--- src/rtl/fire_control.sv ---
// Trigger sequencer for the weapons ammo counter: edge-qualified shots, fixed bursts,
// programmable inter-shot cooldown, and one-cycle ammo-load requests.
//   state  | meaning
//   IDLE   | waiting for trigger edge or reload request
//   FIRE   | one-cycle shot pulse, cooldown loaded
//   COOL   | cooldown running; decides next shot of burst
//   RELOAD | one-cycle ammo load strobe
module fire_control #(
  parameter int          n         = 9,
  parameter int          BURST_LEN = 3,
  parameter int          CW        = 8,
  parameter logic [3:0]  ATTACK    = 4'b0010
) (
  input  logic          clk,
  input  logic          rst,
  input  logic [3:0]    mode,
  input  logic          trigger,
  input  logic          burst_en,
  input  logic [CW-1:0] cooldown,
  input  logic [n-1:0]  ammo,
  input  logic          reload_req,
  input  logic [n-1:0]  reload_val,
  output logic          fire,
  output logic          loadingAmmo,
  output logic [n-1:0]  ammo_load,
  output logic          dry_fire,
  output logic          mode_err,
  output logic          busy,
  output logic [15:0]   shots
);

  typedef enum logic [1:0] {
    IDLE   = 2'd0,
    FIRE   = 2'd1,
    COOL   = 2'd2,
    RELOAD = 2'd3
  } st_t;

  localparam logic [3:0] BURST_INIT = 4'(BURST_LEN);

  st_t           st;
  logic          trig_q;
  logic [3:0]    burst_left;
  logic [CW-1:0] cool_cnt;
  logic          rl_pend;
  logic [n-1:0]  load_q;
  logic          dry_q;
  logic          merr_q;
  logic          trig_edge;

  assign trig_edge = trigger & ~trig_q;

  always_ff @(posedge clk or posedge rst) begin
    if (rst) begin
      st         <= IDLE;
      trig_q     <= 1'b0;
      burst_left <= 4'd0;
      cool_cnt   <= '0;
      rl_pend    <= 1'b0;
      load_q     <= '0;
      dry_q      <= 1'b0;
      merr_q     <= 1'b0;
      shots      <= 16'd0;
    end else begin
      trig_q <= trigger;
      dry_q  <= 1'b0;
      merr_q <= 1'b0;
      if (reload_req) rl_pend <= 1'b1;

      case (st)
        IDLE: begin
          // a pending reload wins over a same-cycle trigger edge, which is lost
          if (rl_pend | reload_req) begin
            st      <= RELOAD;
            rl_pend <= 1'b0;
            load_q  <= reload_val;
          end else if (trig_edge) begin
            if (mode != ATTACK) begin
              merr_q <= 1'b1;
            end else if (ammo == '0) begin
              dry_q <= 1'b1;
            end else begin
              st         <= FIRE;
              burst_left <= burst_en ? BURST_INIT : 4'd1;
            end
          end
        end

        FIRE: begin
          burst_left <= burst_left - 4'd1;
          if (shots != 16'hFFFF) shots <= shots + 16'd1;
          cool_cnt <= cooldown;
          st       <= COOL;
        end

        COOL: begin
          if (mode != ATTACK) burst_left <= 4'd0;
          if (cool_cnt != '0) begin
            cool_cnt <= cool_cnt - CW'(1);
          end else if (burst_left != 4'd0 && ammo != '0 && mode == ATTACK) begin
            st <= FIRE;
          end else begin
            st         <= IDLE;
            burst_left <= 4'd0;
          end
        end

        RELOAD: begin
          rl_pend <= 1'b0;
          load_q  <= '0;
          st      <= IDLE;
        end

        default: st <= IDLE;
      endcase
    end
  end

  assign fire        = (st == FIRE);
  assign loadingAmmo = (st == RELOAD);
  assign ammo_load   = load_q;
  assign dry_fire    = dry_q;
  assign mode_err    = merr_q;
  assign busy        = (st != IDLE);

endmodule
--- config.mk ---
export PLATFORM = asap7
export DESIGN_NAME = fire_control
export DESIGN_NICKNAME = d
export VERILOG_FILES = /design/src/rtl/fire_control.sv
export SDC_FILE = /design/constraint.sdc
export NUM_CORES = 1
export LEC_CHECK = 0
export BUFFER_PORTS_ARGS = -buffer_cell BUFx2_ASAP7_75t_R
export CORE_MARGIN = 1.5
export CORE_UTILIZATION = 55
export CORNER = BC
export DETAILED_ROUTE_END_ITERATION = 12
export PLACE_DENSITY = 0.87
export SYNTH_ARGS = -nofsm -noshare
export SYNTH_HDL_FRONTEND = slang
export SYNTH_SLANG_ARGS = --single-unit
--- constraint.sdc ---
# times in ps, capacitances in fF
create_clock -name clk -period 270 [get_ports clk]
set_input_delay 54 -clock clk [delete_from_list [all_inputs] [get_ports clk]]
set_output_delay 54 -clock clk [all_outputs]
set_load 2 [all_outputs]
==> results by stage, run 1 <==
GRT:
- The first-pass GRT wire length is 1.16 mm.
- The overall routing resource usage is 0.0716.
- The remaining global-route overflow is 0.
- The via count of the first global-routing pass came to 2,555.
- The pin count of the biggest net entering global routing is 44.

Power:
- The power per unit of standard cell area is 7400 nW/um^2.
- The overall power after layout is 0.000327 W.
- The leakage power of the design is 24.0 nW.
- IR analysis of the VDD net gives a maximum drop of 2110 uV.

Drt:
- The detailed-routed wire length on M3 is 349 um.
- The detailed-route DRC error count is 0.
- In the routed layout, each cell is associated on average with a via count of 6.19.
- The count of nets left with antenna violations once routing finished came out at 0.
- The pre-antenna-repair detailed-routing pass consisted of 4 iterations.
- After detailed routing, the average wire length per cell comes to 1.66 um.
- In the detailed route, the total length drawn on M4 is 73 um.
- The total number of vias is 2,613.
- The M2 wire length is 238 um.
- The final wirelength is 699 um.
- The detailed router finished its first iteration with 58 violations.

Placed design:
- The congestion estimate from routability-driven global placement came to 0.525.
- Detailed placement ended at an HPWL of 546 um.
- The standard cell area after detailed placement is 43.4 sq um.
- The count of input and output buffers is 64.

Clocking:
- The number of levels in the clock H-tree is 2.
- The clock tree from TritonCTS is done.
- At the later pin of the worst-skew pair, clock insertion delay measures 41 ps.
- After clock tree synthesis, the clock-pin slew on the worst setup and hold paths is 30 ps.
- The number of hold buffers added after CTS is 0.
- The sink count of the clock tree is 43.
- The CTS buffer count is 5.
- The buffer type at the clock tree root is BUFx2_ASAP7_75t_R.
- The post-cts repair resize count is 0.
- Counting along the longest clock path gives a buffer depth of 2.
- The number of setup buffers added after CTS is 0.

Worst setup path:
- The type of element capturing the critical path is an output port.
- The data arrival time of the critical path is 187 ps.
- The maximum fanout along the worst path is 10.
- The cell count of the worst reg-to-reg path is 5.
- The classification of the worst setup path is reg -> out.
- The worst setup path is launched from a flop.
- Data on the critical path is required at its endpoint by 216 ps.

Timing:
- The measured slew at the worst slew-check pin is 96.3 ps.
- Dividing the final minimum period by the clock period gives 0.893.
- Counting I/O delays and the setup requirement, the final critical path takes 241 ps.
- The worst pin sits at a relative slew slack of 0.699.
- The count of final hold-check violations is 0.
- Setup repair after global routing left no endpoint under its margin.
- The number of pins exceeding their max-slew limit in the final report came to 0.
- The final number of setup-violating endpoints is 0.
- The largest clock skew in the final design is 3.89 ps.
- The final sum of negative setup slack is 0 ps.
- Hold timing on the final database bottoms out at a slack of 11.5 ps.
- The highest clock rate is 4150 MHz.

Yosys:
- The adder and majority cell fraction of the synthesized area is 0.
- The cell type with the largest total area after synthesis is DFFASRHQNx1_ASAP7_75t_R.
- The share of the synthesized area in compound gates (AO/OA/AOI/OAI) was 0.166.
- The synthesized netlist occupies a cell area of 35.3 sq um.
- For this run, the number of Yosys warnings is 1.
- Of the post-synthesis cell area, the dominant cell type holds 0.462.
- Of the total synthesized cell area, the portion taken by AND, OR, NAND and NOR gates is 0.253.
- After synthesis, the largest family of logic cells by area is simple AND/OR/NAND/NOR gates.
- By instance count, the leading cell after synthesis is INVx1_ASAP7_75t_R.
- The parity-gate share of the synthesized area counting xor and xnor cells is 0.0458.
- For this run, the register share of the synthesized area comes to 0.462.
- The post-synthesis cell type count is 36.
- The proportion of register bits with asynchronous set or reset after synthesis is 1.00.
- Counting every instance in the synthesized netlist gives 250.
- After synthesis the netlist holds a flip-flop and latch count of 43.
- Yosys attributes the largest share of cell area to DFFASRHQNx1_ASAP7_75t_R 46%, INVx1_ASAP7_75t_R 5.5%, AO21x1_ASAP7_75t_R 4.5%, XNOR2x2_ASAP7_75t_R 4.1%, AND3x1_ASAP7_75t_R 4.0%.
- The commonest cells after synthesis are 44 x INVx1_ASAP7_75t_R, 43 x DFFASRHQNx1_ASAP7_75t_R, 18 x AO21x1_ASAP7_75t_R.
- After synthesis, the mean cell area works out to 0.141 sq um.
- For this run, the leading register cell type out of synthesis is DFFASRHQNx1_ASAP7_75t_R.

Floorplanning:
- The initial utilization of the core area, before any placement, comes to 0.564.
- Measured along the x axis, the die boundary spans 11.0 um.
- The floorplan has 29 rows.
- The vertical die dimension is 11.0 um.
- The number of ports placed on the die boundary is 65.
- The floorplan step defined a die boundary enclosing 121 sq um.
- The core region is 62.6 sq um.

Min path:
- Along the worst hold path, the cell count comes to 1.
- The tightest min-delay check is of the in -> reg type.

Layout:
- The number of antenna diodes in the final layout is 0.
- Once layout is complete, the utilization of the core stands at 0.707.
- The number of fill cells is 335.
- The share of layout cells above drive strength 1 is 0.346.
- The post-layout net count is 398.
- The synthesis-to-layout area growth is 25.4%.
- Across the whole layout, storage elements account for 16.3 sq um.
- The area occupied by multi-input gates is 16.4 sq um.
- After routing the design area is 44.3 sq um.

Run:
- The tool flagged a number of max-cap violations equal to 0.

Run status:
- The run finished with clean final reports.
placed cells by master (no fill, tap or decap), types with 7 or more instances in the layout:
cell and n:
BUFx2_ASAP7_75t_R 69, INVx1_ASAP7_75t_R 44, DFFASRHQNx1_ASAP7_75t_R 43, TIEHIx1_ASAP7_75t_R 43
AO21x1_ASAP7_75t_R 18, AND3x1_ASAP7_75t_R 16, NAND2x1_ASAP7_75t_R 15, AND2x2_ASAP7_75t_R 11
OA21x2_ASAP7_75t_R 10, XNOR2x2_ASAP7_75t_R 9, OR3x1_ASAP7_75t_R 9, NOR2x1_ASAP7_75t_R 8
AND4x1_ASAP7_75t_R 8, OR4x1_ASAP7_75t_R 7, AOI21x1_ASAP7_75t_R 7
path summary, 6_finish.rpt:
check	startpoint	to	slack, ps
max in group asynchronous	rst	shots[3]$_DFFE_PP0P_	207
setup reg to reg	shots[9]$_DFFE_PP0P_	shots[3]$_DFFE_PP0P_	55
hold reg to reg	burst_left[3]$_DFFE_PP0P_	burst_left[3]$_DFFE_PP0P_	41
hold / removal	trigger	trig_q$_DFF_PP0_	12
setup / recovery	st[1]$_DFFE_PP0P_	loadingAmmo	29
min in group asynchronous	rst	shots[14]$_DFFE_PP0P_	38
per-layer routing:
| layer | vias to the layer above | track usage | part of all wire |
|---|---|---|---|
| M7 | - | 0 | 0 |
| M6 | 0 | 0 | 0 |
| M5 | 0 | 0.0282 | 0.053 |
| M4 | 48 | 0.0322 | 0.10 |
| M3 | 173 | 0.143 | 0.50 |
| M2 | 1366 | 0.146 | 0.34 |
| M1 | 1026 | - | - |
worst max-delay path, stage by stage, from the launching register on:
cell and delay (ps):
DFFASRHQNx1_ASAP7_75t_R 66, BUFx3_ASAP7_75t_R 27, OR2x2_ASAP7_75t_R 27, INVx1_ASAP7_75t_R 9, BUFx2_ASAP7_75t_R 16
logic make-up after synthesis:
group | Yosys count
DFF | 43
and+or+nand+nor | 93
buffers and inverters | 50
xor gates and xnor gates | 10
other | 1
AOI/OAI and AO/OA | 53
flip-flops by register name (all words and copies together) (netlist names):
signal	flops
shots	16
burst_left	4
st	2
dry_fire	1
trig_q	1
cool_cnt	8
ammo_load	9
rl_pend	1
mode_err	1
through the flow:
step | setup WS, ps | cells
2_1_floorplan | 71.9 | 292
3_3_place_gp | 64.8 | 414
3_5_place_dp | 62.1 | 414
4_1_cts | 28.4 | 422
5_1_grt | 20.5 | 422
6_report | 29.0 | 422
final cells by class:
cell class                      instances  area share
Tie cell                               43      0.0425
Sequential cell                        43       0.368
Clock buffer                            7      0.0175
Tap cell                               58      0.0382
Multi-Input combinational cell        156       0.371
Timing Repair Buffer                   69       0.115
Inverter                               45      0.0458
Clock inverter                          1     0.00165
report_power, final:
part           leakage, nW  internal, W  total [W]  switching, W
Combinational         18.8    0.0000122  0.0000299     0.0000176
Sequential            4.55     0.000145   0.000146    0.00000110
Clock                0.647    0.0000692   0.000151     0.0000820
Total                 24.0     0.000227   0.000327      0.000101
Note: power is estimated with default switching activity, not from simulation.
==> run 2, diff against run 1 <==
Settings changed: CORE_MARGIN 1.5 to not set, CTS_CLUSTER_DIAMETER set to 8.
==> results by stage, run 2 (synthesized netlist as in run 1, its figures left out) <==
Min path:
- The tightest min-delay check is of the in -> reg type.

Timing:
- Measured against its own limit, the worst slew margin works out to 0.701.
- The count of final hold-check violations is 0.
- Setup violations remaining at the end of the flow were counted as 0.
- In the final timing run, aggregate negative setup slack is 0 ps.
- The smallest hold slack is 11.5 ps.
- The measured slew at the worst slew-check pin is 95.8 ps.
- The number of pins exceeding their max-slew limit in the final report is 0.
- Based on the critical path, the design can be clocked at up to 3940 MHz.
- Setup repair after global routing left no endpoint under its margin.
- The clock arrives with 4.25 ps of skew.
- The shortest clock period the worst path allows after layout is 254 ps.
- In the finished design, the share of the clock period the worst path needs comes to 0.939.

Clocking:
- The H-tree was split into 2 levels.
- The clock-pin slew on the worst setup and hold paths is 29 ps.
- The maximum buffer depth of the clock tree is 2.
- The number of setup buffers added after CTS is 0.
- The tree is rooted in a BUFx2_ASAP7_75t_R.
- The worst-skew pair later-pin latency is 41 ps.
- The clock tree from TritonCTS is done.
- Gates resized during post-CTS repair numbered 0.
- The sink count of the clock tree is 43.
- The number of hold buffers added after CTS is 0.
- The CTS buffer count is 5.

Layout:
- The diode insertion count for antenna repair is 0.
- The register with the most flip-flops in the final layout is shots.
- Of the cells placed in the final design, the portion with a size suffix greater than 1 is 0.346.
- Leaving out fill and tap cells, the most frequent cells in the layout are 70 x BUFx2_ASAP7_75t_R, 44 x INVx1_ASAP7_75t_R, 43 x DFFASRHQNx1_ASAP7_75t_R, 43 x TIEHIx1_ASAP7_75t_R, 18 x AO21x1_ASAP7_75t_R.
- The area growth from synthesis to layout is 24.7%.
- The share of the core filled with cells in the final layout is 0.708.
- The post-layout net count is 398.
- The commonest non-fill, non-tap cell in the layout is BUFx2_ASAP7_75t_R.
- The register with the most flip-flops in the layout has 16 of them.
- The number of non-filler instances in the completed layout is 422.

Drt:
- The total number of vias is 2,631.
- The routed length per placed instance is 1.58 um.
- Dividing the detail-routed via count by the number of cells gives 6.23.
- The detailed-route DRC error count is 0.
- The final wirelength is 666 um.
- The antenna violation net count after detailed routing is 0.
- The initial DRC count is 78.
- The number of optimization iterations in the first detailed-route pass is 3.

Power:
- The power per unit of standard cell area is 6590 nW/um^2.
- The leakage power of the design is 23.7 nW.
- The worst-case IR drop observed on VDD is 2150 uV.

Run status:
- The run finished with clean final reports.

Floorplanning:
- The core region is 62.2 sq um.
- In this run the core area contains 29 standard-cell rows.
- Pin placement for this block handled 65 I/O pins.
- The area enclosed by the die boundary is 100 sq um.
- The die is 10.0 um tall.
- The die width is 10.0 um.
- The effective utilization at floorplan is 0.568.

Worst setup path:
- The type of element capturing the critical path is an output port.
- The largest single stage delay on the critical path is 78 ps.
- The required time reported for the critical path endpoint is 216 ps.
- The critical path is of the reg -> out type.
- The launching element type of the critical path is a flop.
- The largest individual stage delay along the critical path comes from the cell DFFASRHQNx1_ASAP7_75t_R.
- The data arrival time of the critical path is 200 ps.
- The signal on the critical path passes through NAND2x2, INVx1, BUFx3, BUFx2.
- The maximum fanout along the worst path is 12.

Placed design:
- The count of buffers added on input and output ports is 64.
- The congestion estimate from routability-driven global placement came to 0.545.
- The count of placed standard cells including taps is 414.
- The sum of net half-perimeters after detailed placement is 525 um.

GRT:
- Global routing finished with a remaining overflow of 0.
- The via count of the first global-routing pass is 2,622.
- The first global-routing pass estimated 1.11 mm of wire.
- The overall routing resource usage is 0.0853.
- The pin count of the biggest net entering global routing is 44.

Run:
- The tool flagged a number of max-cap violations equal to 0.
run 2: layout make-up:
| class | count | area (sq um) |
|---|---|---|
| fill | 347 | 18.2 |
| sequential | 43 | 16.3 |
| tap | 58 | 1.69 |
| timing repair buffer | 69 | 5.10 |
| inverter | 45 | 2.03 |
| clock buffer | 6 | 0.437 |
| clock inverter | 2 | 0.146 |
| tie | 43 | 1.88 |
| multi-input combinational | 156 | 16.4 |
run 2: metrics by stage:
step                      instance area [sq um]  worst slack (ps)  total power, W
after global placement                     43.4              65.7        0.000181
after global routing                       44.0              9.21        0.000300
final                                      44.0              16.5        0.000290
after floorplan                            37.1              71.9        0.000167
after CTS                                  44.0              17.3        0.000291
after detailed placement                   43.4              62.6        0.000181
run 2: per-layer routing:
metal / GRT usage / routed length, um
M6: 0 / 0
M7: 0 / 0
M2: 0.167 / 219
M5: 0.0366 / 44
M4: 0.0282 / 55
M3: 0.184 / 347
run 2: path summary, 6_finish.rpt:
check                                          startpoint                   endpoint  slack [ps]  cells after the start
worst max-delay path                    st[1]$_DFFE_PP0P_                       fire          16                      4
worst min-delay path                              trigger           trig_q$_DFF_PP0_          12                      1
worst max register to register    cool_cnt[0]$_DFFE_PP0P_    cool_cnt[2]$_DFFE_PP0P_          57                      5
worst min register to register  burst_left[3]$_DFFE_PP0P_  burst_left[3]$_DFFE_PP0P_          41                      1
max in group asynchronous                             rst    cool_cnt[1]$_DFFE_PP0P_         206                      3
min in group asynchronous                             rst   ammo_load[1]$_DFFE_PP0P_          38                      3
run 2: power by group:
| part | internal, W | total (W) | switching [W] |
|---|---|---|---|
| Clock | 0.0000341 | 0.000114 | 0.0000796 |
| Sequential | 0.000145 | 0.000146 | 0.00000109 |
| Combinational | 0.0000122 | 0.0000297 | 0.0000175 |
run 2: critical path: cells and delay by family, from the launching register on:
kind / cells / cell delay, ps
flip-flops: 1 / 78
buffers and inverters: 3 / 58
AND/OR/NAND/NOR: 1 / 21
==> run 3, diff against run 2 <==
Settings changed: SETUP_SLACK_MARGIN set to 30.0.
==> results by stage, run 3 (synthesized netlist as in run 1, its figures left out) <==
Layout:
- Leaving out fill and tap cells, the most frequent cells in the layout are 70 x BUFx2_ASAP7_75t_R, 44 x INVx1_ASAP7_75t_R, 43 x DFFASRHQNx1_ASAP7_75t_R, 43 x TIEHIx1_ASAP7_75t_R, 18 x AO21x1_ASAP7_75t_R.
- The register containing the most flip-flops in the final layout is shots.
- In the final layout, the share of cells above drive strength 1 is 0.351.
- The post-layout net count is 401.
- The flip-flop count of the largest register, all copies and words added is 16.
- The finished layout cell area is 44.3 sq um.
- The number of antenna diodes in the final layout is 0.
- Leaving out fill and tap cells, the most frequent cell in the layout is BUFx2_ASAP7_75t_R.
- Excluding fillers, the count of instances in the completed layout stands at 425.
- The area growth from synthesis to layout is 25.6%.

Timing:
- In this run the tightest slew margin relative to its limit is 0.700.
- The number of pins exceeding their max-slew limit in the final report came to 0.
- The count of final hold-check violations came to 0.
- The measured slew at the worst slew-check pin is 96.1 ps.
- Setup repair after global routing left no endpoint under its margin.
- The final number of setup-violating endpoints is 0.
- The final sum of negative setup slack is 0 ps.
- The shortest clock period the worst path allows after layout is 232 ps.
- Based on the critical path, the design can be clocked at up to 4310 MHz.
- Dividing the final minimum period by the clock period gives 0.859.
- On the final layout, the worst clock skew is 4.07 ps.

Worst setup path:
- The type of element capturing the critical path is an output port.
- In this run the worst path has a maximum fanout of 10.
- The launching element type of the critical path is a flop.
- The worst setup path is of the reg -> out kind.
- Data on the critical path is required at its endpoint by 216 ps.
- The data arrival time of the critical path is 178 ps.

Floorplanning:
- The standard-cell row count is 29.
- The die covers 100 sq um.
- The floorplan step set the die height to 10.0 um.
- For this configuration, the core starts out at a cell density of 0.568.
- 65 I/O pins were placed.
- The core region is 62.2 sq um.
- The die width is 10.0 um.

GRT:
- In the global route stage, overall resource usage came out at 0.0864.
- The via count of the first global-routing pass came to 2,647.
- Entering global routing, the biggest net connects 44 pins.
- After global routing the overflow that remains totals 0.
- The first global-routing pass estimated 1.13 mm of wire.

Placed design:
- The standard cell area after detailed placement is 43.4 sq um.
- The final estimated routing congestion in global placement is 0.545.
- In this run the tool buffered the top-level ports with 64 buffer cells.
- The count of placed standard cells including taps is 414.
- The sum of net half-perimeters after detailed placement is 525 um.

Drt:
- The detailed-route DRC error count is 0.
- The average vias per placed instance is 6.27.
- Detailed routing inserted a total of 2,666 vias.
- The initial DRC count is 55.
- Summed over all layers, the routed wires come to 671 um.
- The routed length per placed instance is 1.58 um.
- Before antenna repair, the detailed router went through 3 iterations.
- The detail route stage leaves a number of antenna-violating nets equal to 0.

Power:
- In this run the static leakage power is 24.2 nW.
- The maximum vdd drop is 2120 uV.
- In this run the power density over the cells is 6530 nW/um^2.

Clocking:
- The number of hold buffers added after CTS is 0.
- Counting every sink on the clock net gives 43.
- The buffer type at the clock tree root is BUFx2_ASAP7_75t_R.
- The maximum buffer depth of the clock tree is 2.
- The worst-skew pair later-pin latency is 41 ps.
- The CTS buffer count is 5.
- The H-tree was split into 2 levels.
- The clock-pin slew on the worst setup and hold paths is 28 ps.
- TritonCTS built the clock tree.

Min path:
- The tightest min-delay check is of the in -> reg type.

Run:
- The tool flagged a number of max-cap violations equal to 0.

Run status:
- The flow ran to the end, and the final reports show no timing, DRC or antenna violations.
==> run 3: cell count changes in the layout (fill, tap and decap cells not counted), sizes merged <==
cell,previous run,this run
BUF,75,78
==> run 3: worst max-delay path: stages, from the launching register on <==
cell	delay (ps)
DFFASRHQNx1_ASAP7_75t_R	58
INVx5_ASAP7_75t_R	15
NAND2x2_ASAP7_75t_R	8
INVx1_ASAP7_75t_R	13
BUFx3_ASAP7_75t_R	24
BUFx2_ASAP7_75t_R	19
==> run 3: final timing paths <==
path,cells after the start,end,slack [ps],start
min reg2reg,1,burst_left[3]$_DFFE_PP0P_,41,burst_left[3]$_DFFE_PP0P_
min in group asynchronous,3,ammo_load[4]$_DFFE_PP0P_,38,rst
max reg2reg,5,cool_cnt[2]$_DFFE_PP0P_,57,cool_cnt[0]$_DFFE_PP0P_
max in group asynchronous,3,cool_cnt[4]$_DFFE_PP0P_,205,rst
max,5,fire,38,st[0]$_DFFE_PP0P_
min,1,trig_q$_DFF_PP0_,13,trigger
==> run 3: cell type report <==
class	count	area, sq um
inverter	45	2.03
timing repair buffer	72	5.42
multi-input combinational	156	16.4
sequential	43	16.3
clock buffer	6	0.437
tie	43	1.88
clock inverter	2	0.146
fill	343	17.8
tap	58	1.69
==> run 3: repair_timing <==
action | 4_1_cts | 5_1_grt
gates cloned | 0 | 0
gates resized for setup | 0 | 3
setup buffers | 3 | 0
endpoints found under the setup margin | 1 | 1
==> run 3: where the power goes <==
| group | switching [W] | leakage (nW) | internal, W |
|---|---|---|---|
| clock | 0.0000793 | 0.359 | 0.0000341 |
| combinational | 0.0000175 | 19.3 | 0.0000122 |
| sequential | 0.00000111 | 4.55 | 0.000145 |
==> run 3: layer usage <==
layer,share of wire,wire length (um),GRT usage,up-vias
M6,0,0,0,0
M5,0.066,44,0.0366,0
M4,0.086,58,0.0282,51
M7,0,0,0,-
M3,0.52,347,0.187,149
M1,-,-,-,1033
M2,0.33,221,0.168,1433
==> run 3: metrics by stage <==
stage / total power (W) / hold WS, ps / utilization / setup WS (ps)
2_1_floorplan: 0.000167 / 39.0 / - / 71.9
3_3_place_gp: 0.000181 / 40.3 / 0.699 / 65.7
3_5_place_dp: 0.000181 / 41.0 / 0.699 / 62.6
4_1_cts: 0.000291 / 11.5 / 0.712 / 31.5
5_1_grt: 0.000300 / 9.50 / 0.713 / 31.4
6_report: 0.000290 / 12.6 / 0.713 / 38.1
